===== config.mk =====
export PLATFORM = asap7
export DESIGN_NAME = fft_addr_gen
export DESIGN_NICKNAME = d
export VERILOG_FILES = /design/src/rtl/fft_addr_gen.sv
export SDC_FILE = /design/constraint.sdc
export NUM_CORES = 1
export LEC_CHECK = 0
export BUFFER_PORTS_ARGS = -buffer_cell BUFx2_ASAP7_75t_R
export CORE_ASPECT_RATIO = 1.5
export CORE_UTILIZATION = 35
export CORNER = BC
export CTS_CLUSTER_DIAMETER = 5
export DETAILED_ROUTE_END_ITERATION = 12
export SYNTH_ARGS = -nofsm -noshare
export SYNTH_HDL_FRONTEND = slang
export SYNTH_SLANG_ARGS = --single-unit

===== constraint.sdc =====
# times in ps, capacitances in fF
create_clock -name clk -period 570 [get_ports clk]
set_input_delay 28.5 -clock clk [delete_from_list [all_inputs] [get_ports clk]]
set_output_delay 28.5 -clock clk [all_outputs]
set_load 2 [all_outputs]

===== src/rtl/fft_addr_gen.sv =====
// fft_addr_gen: butterfly address scheduler for an in-place radix-2 DIT FFT.
// Each go walks the N/2 butterflies of one level, one per cycle, and issues the
// read pair plus twiddle index. The same pair is replayed as the write-back
// address BFLY_LATENCY cycles later.
// Optional build macro FFT_ADDR_GEN_BITREV_EN: bit-reverse the level-0 read
// addresses so that natural-order input needs no reordering in memory.
module fft_addr_gen #(
    parameter int unsigned FFT_SIZE     = 4096,
    parameter int unsigned LEVELS       = $clog2(FFT_SIZE),
    parameter int unsigned BFLY_LATENCY = 6
) (
    input  logic                          clk,
    input  logic                          reset,
    input  logic                          addr_gen_go,
    input  logic [$clog2(LEVELS)-1:0]     fft_level,
    output logic                          addr_gen_busy,
    output logic                          rd_en,
    output logic [$clog2(FFT_SIZE)-1:0]   rd_addr_a,
    output logic [$clog2(FFT_SIZE)-1:0]   rd_addr_b,
    output logic [$clog2(FFT_SIZE)-2:0]   tw_addr,
    output logic                          wr_en,
    output logic [$clog2(FFT_SIZE)-1:0]   wr_addr_a,
    output logic [$clog2(FFT_SIZE)-1:0]   wr_addr_b
);

    localparam int unsigned AW = $clog2(FFT_SIZE);
    localparam int unsigned KW = AW - 1;
    localparam logic [KW-1:0] K_LAST = KW'(FFT_SIZE / 2 - 1);

    typedef enum logic {
        IDLE = 1'b0,
        RUN  = 1'b1
    } state_t;

    state_t          state_q;
    state_t          state_d;
    logic [KW-1:0]   k_q;

    // Last issued values, shown on the read port while idle
    logic [AW-1:0]   last_a_q;
    logic [AW-1:0]   last_b_q;
    logic [KW-1:0]   last_tw_q;
    logic [AW-1:0]   last_nat_a_q;
    logic [AW-1:0]   last_nat_b_q;

    int unsigned     lvl;
    logic [AW-1:0]   k_ext;
    logic [AW-1:0]   pos;
    logic [AW-1:0]   nat_a;
    logic [AW-1:0]   nat_b;
    logic [KW-1:0]   tw_nat;
    logic [AW-1:0]   wr_src_a;
    logic [AW-1:0]   wr_src_b;

    logic            pipe_en_q [BFLY_LATENCY];
    logic [AW-1:0]   pipe_a_q  [BFLY_LATENCY];
    logic [AW-1:0]   pipe_b_q  [BFLY_LATENCY];

`ifdef FFT_ADDR_GEN_BITREV_EN
    function automatic logic [AW-1:0] bit_reverse(input logic [AW-1:0] x);
        logic [AW-1:0] r;
        for (int unsigned i = 0; i < AW; i++) begin
            r[i] = x[AW-1-i];
        end
        return r;
    endfunction
`endif

    // State register
    always_ff @(posedge clk or posedge reset) begin
        if (reset) begin
            state_q <= IDLE;
        end else begin
            state_q <= state_d;
        end
    end

    // Next-state logic: go is only honoured in IDLE, sweep ends on the last butterfly
    always_comb begin
        state_d = state_q;
        case (state_q)
            IDLE:    if (addr_gen_go) state_d = RUN;
            RUN:     if (k_q == K_LAST) state_d = IDLE;
            default: state_d = IDLE;
        endcase
    end

    // Butterfly address decode: insert a zero at bit s of k to form the top index
    always_comb begin
        lvl    = 32'(fft_level);
        k_ext  = AW'(k_q);
        pos    = k_ext & ((AW'(1) << lvl) - AW'(1));
        nat_a  = ((k_ext >> lvl) << (lvl + 32'd1)) | pos;
        nat_b  = nat_a + (AW'(1) << lvl);
        tw_nat = KW'(pos << (LEVELS - 32'd1 - lvl));
    end

    // Output decode; the level is read live because the controller updates it on the go edge
    always_comb begin
        addr_gen_busy = 1'b0;
        rd_en         = 1'b0;
        rd_addr_a     = last_a_q;
        rd_addr_b     = last_b_q;
        tw_addr       = last_tw_q;
        wr_src_a      = last_nat_a_q;
        wr_src_b      = last_nat_b_q;
        if (state_q == RUN) begin
            addr_gen_busy = 1'b1;
            rd_en         = 1'b1;
            rd_addr_a     = nat_a;
            rd_addr_b     = nat_b;
            tw_addr       = tw_nat;
            wr_src_a      = nat_a;
            wr_src_b      = nat_b;
`ifdef FFT_ADDR_GEN_BITREV_EN
            if (lvl == 32'd0) begin
                rd_addr_a = bit_reverse(nat_a);
                rd_addr_b = bit_reverse(nat_b);
            end
`endif
        end
    end

    // Butterfly counter and hold registers for the idle read port
    always_ff @(posedge clk or posedge reset) begin
        if (reset) begin
            k_q          <= '0;
            last_a_q     <= '0;
            last_b_q     <= '0;
            last_tw_q    <= '0;
            last_nat_a_q <= '0;
            last_nat_b_q <= '0;
        end else if (state_q == RUN) begin
            k_q          <= (k_q == K_LAST) ? '0 : k_q + KW'(1);
            last_a_q     <= rd_addr_a;
            last_b_q     <= rd_addr_b;
            last_tw_q    <= tw_addr;
            last_nat_a_q <= nat_a;
            last_nat_b_q <= nat_b;
        end
    end

    // Write-back delay line; free-running so the drain outlives the read sweep
    always_ff @(posedge clk or posedge reset) begin
        if (reset) begin
            for (int unsigned i = 0; i < BFLY_LATENCY; i++) begin
                pipe_en_q[i] <= 1'b0;
                pipe_a_q[i]  <= '0;
                pipe_b_q[i]  <= '0;
            end
        end else begin
            pipe_en_q[0] <= rd_en;
            pipe_a_q[0]  <= wr_src_a;
            pipe_b_q[0]  <= wr_src_b;
            for (int unsigned i = 1; i < BFLY_LATENCY; i++) begin
                pipe_en_q[i] <= pipe_en_q[i-1];
                pipe_a_q[i]  <= pipe_a_q[i-1];
                pipe_b_q[i]  <= pipe_b_q[i-1];
            end
        end
    end

    assign wr_en     = pipe_en_q[BFLY_LATENCY-1];
    assign wr_addr_a = pipe_a_q[BFLY_LATENCY-1];
    assign wr_addr_b = pipe_b_q[BFLY_LATENCY-1];

endmodule


==> results of run 1 <==
## layout make-up
class                           count  area (um2)  area share
Tap cell                          168        4.90      0.0336
Multi-Input combinational cell    332        35.5       0.244
Sequential cell                   197        74.7       0.513
Clock buffer                       19        5.77      0.0396
Inverter                          192        8.43      0.0578
Timing Repair Buffer               74        5.50      0.0377
Tie cell                          197        8.62      0.0591
Clock inverter                     13        2.32      0.0159
## through the flow
step	total power, mW	setup WS (ps)	cells	instance area [um2]
after CTS	1.63	137	1192	146
after global placement	1.09	183	1157	137
after detailed placement	1.09	181	1157	137
after global routing	1.67	121	1192	146
after floorplan	1.03	169	979	132
final	1.62	137	1192	146
## metal layers
| layer | GRT usage | up-vias | share of wire |
|---|---|---|---|
| M2 | 0.123 | 4162 | 0.33 |
| M4 | 0.0181 | 87 | 0.076 |
| M3 | 0.136 | 364 | 0.54 |
| M6 | 0 | 2 | 0 |
| M5 | 0.0279 | 2 | 0.050 |
| M7 | 0.00234 | - | 0.0046 |
| M1 | - | 2752 | - |
## report_power, final
part | total [mW] | internal [mW] | switching [mW]
Combinational | 0.374 | 0.170 | 0.204
Clock | 0.536 | 0.308 | 0.227
Sequential | 0.706 | 0.652 | 0.0538
## registers in the layout, summed over array words and instances (netlist names), 5 cells and up
name / count
pipe_en_q: 5
wr_addr_a: 12
wr_addr_b: 12
k_q: 11
last_tw_q: 11
last_b_q: 12
pipe_b_q: 60
last_a_q: 12
pipe_a_q: 60
## kinds of logic (layout without fill, tap and decap cells)
group           after synthesis  count (layout)  synth area share
compound gates              195             195             0.183
flops                       197             197             0.605
xor+xnor                     10              10            0.0130
buf+inv                     253             298             0.107
other cells                   1             197          0.000354
simple gates                127             127            0.0920
## tightest hold or removal path: cells and delay by family
kind                   cells  cell delay [ps]
buffers and inverters      3               61
## worst paths after layout
kind,end,slack (ps),cells past startpoint
setup / recovery,rd_addr_b[3],137,5
hold / removal,pipe_b_q[31]$_DFF_PP0_,4,3
setup reg to reg,last_b_q[3]$_DFFE_PP0P_,234,4
hold reg to reg,pipe_a_q[38]$_DFF_PP0_,26,1
max in group asynchronous,last_tw_q[4]$_DFFE_PP0P_,439,4
min in group clk,state_q$_DFF_PP0_,6,4
## cell usage in the layout, fill, tap and decap left out, types with 2 or more instances in the layout
cell type / Yosys / routed
OR5x1: 2 / 2
TIEHIx1: 1 / 197
INVx3: 0 / 5
INVx5: 0 / 3
AND4x1: 3 / 3
OA21x2: 53 / 53
OR3x1: 23 / 23
OR2x2: 6 / 6
AO31x2: 2 / 2
OAI21x1: 4 / 4
OA211x2: 16 / 16
OA22x2: 6 / 6
AO32x1: 20 / 20
XNOR2x2: 9 / 9
BUFx12: 0 / 2
AO211x2: 4 / 4
AO22x1: 8 / 8
DFFASRHQNx1: 197 / 197
INVx1: 192 / 191
AND2x2: 27 / 27
BUFx3: 2 / 2
OA31x2: 2 / 2
AND3x1: 16 / 16
NAND2x1: 27 / 27
AO21x1: 48 / 48
OR4x1: 6 / 6
NOR2x1: 15 / 15
AOI21x1: 7 / 7
AOI22x1: 3 / 3
BUFx16f: 0 / 16
CKINVDCx5p33: 0 / 3
BUFx2: 56 / 71
AO221x1: 16 / 16
## timing repair
action | in CTS | in global routing
endpoints found under the hold margin | 3 | 0
setup endpoints to repair | 0 | 0
hold buffers | 3 | 0
==> results.tsv, run 1 <==
metric	value	unit
clock-skew-final	5.48	ps
ys_seq_elements	197	
post_cts_resized	0	
drc_errors	0	
grt_pass1_wl	3450	um
clkLatencyLatePin	61	ps
drive_above_1_share	0.232	
start_util	0.356	
irDropWorstVdd	4.19	mV
h-tree-depth	4	
cts_tree	built	
n_fill_cell	1733	
yosys.area.top_type	DFFASRHQNx1	
final_util	0.420	
num_antenna_cells	0	
routedWlPerCell	1.81	um
wl_m2	719	um
slew_violations	0	
via_per_inst	6.18	
syn_inst	783	
ys_async_sr_fraction	1.00	
fin_nets	1018	
grt-ovfl-total	0	
max_stage_delay	103	ps
cts_setup_buffers	0	
slowest_stage	INVx1	
synth.most_common_cell	DFFASRHQNx1	
hold_viol	0	
ant_nets	0	
dr.pass1.iters	4	
clk_pin_slew	12	ps
arrival	405	ps
placementRows	84	
drv_cap	0	
clk_path_buf_depth	2	
synth.yosys.seq_area_share	0.605	
cp_cell_sequence	INVx1 -> OA211x2 -> OR3x1 -> AO221x1 -> BUFx2	
yosys_warnings	1	
whs	3.92	ps
cp-start-kind	flop	
cp_max_fo	41	
grt_max_degree	89	
die_area	433	um2
fin_setup_tns	0	ps
ios	69	
die_h	25.0	um
grt_pass1_vias	6665	
wl_m3	1160	um
syn-cell-area	123	um2
die_x	17.3	um
hp-class	in -> async	
cp_num_buf_inv	2	
endpoint_kind	primary output	
numCtsBuffers	17	
drt_iter0_drc	219	
relSlewSlack	0.279	
tightest_slew	231	ps
p_leak	62.4	nW
yosysUniqueCellTypes	39	
cts.sinks	197	
critical_path_class	reg -> out	
r2r-start	state_q$_DFF_PP0_	
post-route-period-util	0.760	
synthTopCellsByCount	DFFASRHQNx1, INVx1, BUFx2, OA21x2, AO21x1	
syn2layout_area_growth	18.1	%
setup_violations	0	
rsz0062_at_grt	false	
cp.required	542	ps
core	347	um2
yosys.area.top_type_share	0.605	
dp_hpwl	1500	um
root_buffer	BUFx8	
synth-main-ff-cell	DFFASRHQNx1	
fmax	2310	MHz
track_usage	0.0628	
place.port_buffers	68	
synth_area_per_cell	0.158	um2
gp_congestion	0.610	
min_period	433	ps
wirelength	2160	um
power_density	11100	nW/um2
synth_area_leaders	DFFASRHQNx1, INVx1, OA21x2	
wl_m4	163	um
status	finished, final reports clean	
vias	7369	
crit_family	buffers and inverters	
critPathLaunch	state_q$_DFF_PP0_	
(Power assumes the default switching activity.)
==> run 2, diff against run 1 <==
- clock period: 570 -> 370 ps (I/O delays scaled with it)
==> results.tsv, run 2 (synthesis gave the netlist of run 1 again) <==
metric	value	unit	change
status	finished, violations left		
violations	hold timing		
clock-skew-final	6.08	ps	+0.607 ps
n_fill_cell	1742		+0.52%
rsz0062_at_grt	false		
grt-ovfl-total	0		unchanged
gp_congestion	0.610		about the same
num_antenna_cells	0		unchanged
via_per_inst	6.17		-0.23%
p_leak	64.0	nW	+2.5%
fmax	2820	MHz	
drc_errors	0		unchanged
start_util	0.356		unchanged
largest_registers	pipe_a_q: 60 flops, pipe_b_q: 60 flops		
drt_iter0_drc	148		-32%
wl_m2	710	um	-1.3%
cp-start-kind	flop		
dr.pass1.iters	4		unchanged
slowest_stage	DFFASRHQNx1		
numCtsBuffers	17		unchanged
fin_nets	1036		+1.8%
drv_cap	0		unchanged
die_h	25.0	um	unchanged
dp_hpwl	1600	um	+6.4%
hp-class	in -> async		
endpoint_kind	primary output		
min_period	355	ps	
regArea	74.7	um2	unchanged
place.port_buffers	68		unchanged
slew_violations	0		unchanged
routedWlPerCell	1.82	um	+0.56%
setup_violations	0		unchanged
clk_pin_slew	11	ps	about the same
cp_num_buf_inv	2		unchanged
root_buffer	BUFx8		
placementRows	84		unchanged
cp.required	352	ps	-190 ps
fin_setup_tns	0	ps	unchanged
cts_tree	built		
grt_max_degree	105		+18%
hold_viol	2		+2
h-tree-depth	4		unchanged
arrival	337	ps	-68 ps
multi_input_area	35.5	um2	unchanged
syn2layout_area_growth	18.8	%	
grt_pass1_wl	3490	um	+1.2%
cp_max_fo	6		-85%
critical_path_class	reg -> out		
ios	69		unchanged
relSlewSlack	0.210		-0.0683
cts.sinks	197		unchanged
clk_path_buf_depth	2		unchanged
cp_cell_sequence	INVx1 -> OA21x2 -> AO32x1 -> OR4x2 -> AO33x2 -> AO32x2 -> OR3x1 -> BUFx2		
clkLatencyLatePin	61	ps	about the same
wl_m3	1190	um	+3.1%
wirelength	2200	um	+2.0%
ant_nets	0		unchanged
wl_m4	158	um	-3.1%
whs	-0.969	ps	-4.89 ps
grt_pass1_vias	6776		+1.7%
power_density	17000	nW/um2	+54%
post-route-period-util	0.960		
tightest_slew	253	ps	+21.8 ps
irDropWorstVdd	5.70	mV	+36%
die_area	433	um2	unchanged
vias	7457		+1.2%
drive_above_1_share	0.246		+0.0135
track_usage	0.0639		+0.00111
core	347	um2	unchanged
die_x	17.3	um	unchanged
max_stage_delay	52	ps	-50 ps
most-common-layout-cells	DFFASRHQNx1, TIEHIx1, INVx1		
crit_family	compound AO/OA/AOI/OAI gates		
[run 2: cell count changes in the layout (fill, tap and decap cells not counted)]
cell and change:
BUFx3 +15, BUFx2 +5, INVx3 -3, BUFx8 +2
CKINVDCx5p33 -2, INVx4 +2, CKINVDCx8 -1, INVx1 -1
INVx2 +1, INVx5 -1
[run 2: area by class of cell]
| cell class | count | share of cell area |
|---|---|---|
| clock buffer | 23 | 0.0428 |
| clock inverter | 8 | 0.00815 |
| inverter | 192 | 0.0577 |
| multi-input combinational | 332 | 0.242 |
| sequential | 197 | 0.509 |
| tap | 168 | 0.0334 |
| tie | 197 | 0.0588 |
| timing repair buffer | 92 | 0.0479 |
[run 2: what timing repair did]
item	4_1_cts	5_1_grt
endpoints found under the hold margin	4	2
setup endpoints to repair	0	5
resized for setup	0	1
setup buffers	0	4
hold buffers	5	1
[run 2: power by group]
part	total [mW]	switching (mW)	internal, mW	leakage (nW)
logic	0.586	0.317	0.269	34.6
registers	1.09	0.0842	1.00	22.6
clock network	0.822	0.327	0.495	6.82
[run 2: path summary, 6_finish.rpt]
path,startpoint,to,slack [ps],depth (start not counted)
max in group asynchronous,reset,pipe_b_q[54]$_DFF_PP0_,254,5
min in group clk,fft_level[1],pipe_b_q[62]$_DFFE_PP0P_,6,3
hold / removal,reset,wr_addr_b[2]$_DFF_PP0_,-1,4
hold reg to reg,pipe_b_q[16]$_DFF_PP0_,wr_addr_b[4]$_DFF_PP0_,26,1
setup reg to reg,state_q$_DFF_PP0_,state_q$_DFF_PP0_,89,7
setup / recovery,k_q[6]$_DFFE_PP0P_,rd_addr_b[4],15,8
[run 2: metrics by stage]
stage	area (um2)	instances	setup slack [ps]	utilization	power, mW
2_1_floorplan	132	979	109	-	1.59
3_3_place_gp	138	1168	59.5	0.399	1.68
3_5_place_dp	138	1168	55.8	0.399	1.69
4_1_cts	146	1204	1.03	0.422	2.51
5_1_grt	147	1209	2.95	0.423	2.58
6_report	147	1209	15.0	0.423	2.50
[run 2: worst register-to-register path: cells and delay by family, from the launching register on]
family | cells | stage delay, ps
DFF | 1 | 78
AOI/OAI and AO/OA | 1 | 21
and+or+nand+nor | 5 | 166
buffers and inverters | 1 | 13
[run 2: layer usage]
metal | global-route usage | vias up | share of wire
M1 | - | 2787 | -
M2 | 0.121 | 4180 | 0.32
M3 | 0.140 | 376 | 0.54
M4 | 0.0204 | 114 | 0.072
M5 | 0.0317 | 0 | 0.063
M6 | 0 | 0 | 0
M7 | 0 | - | 0
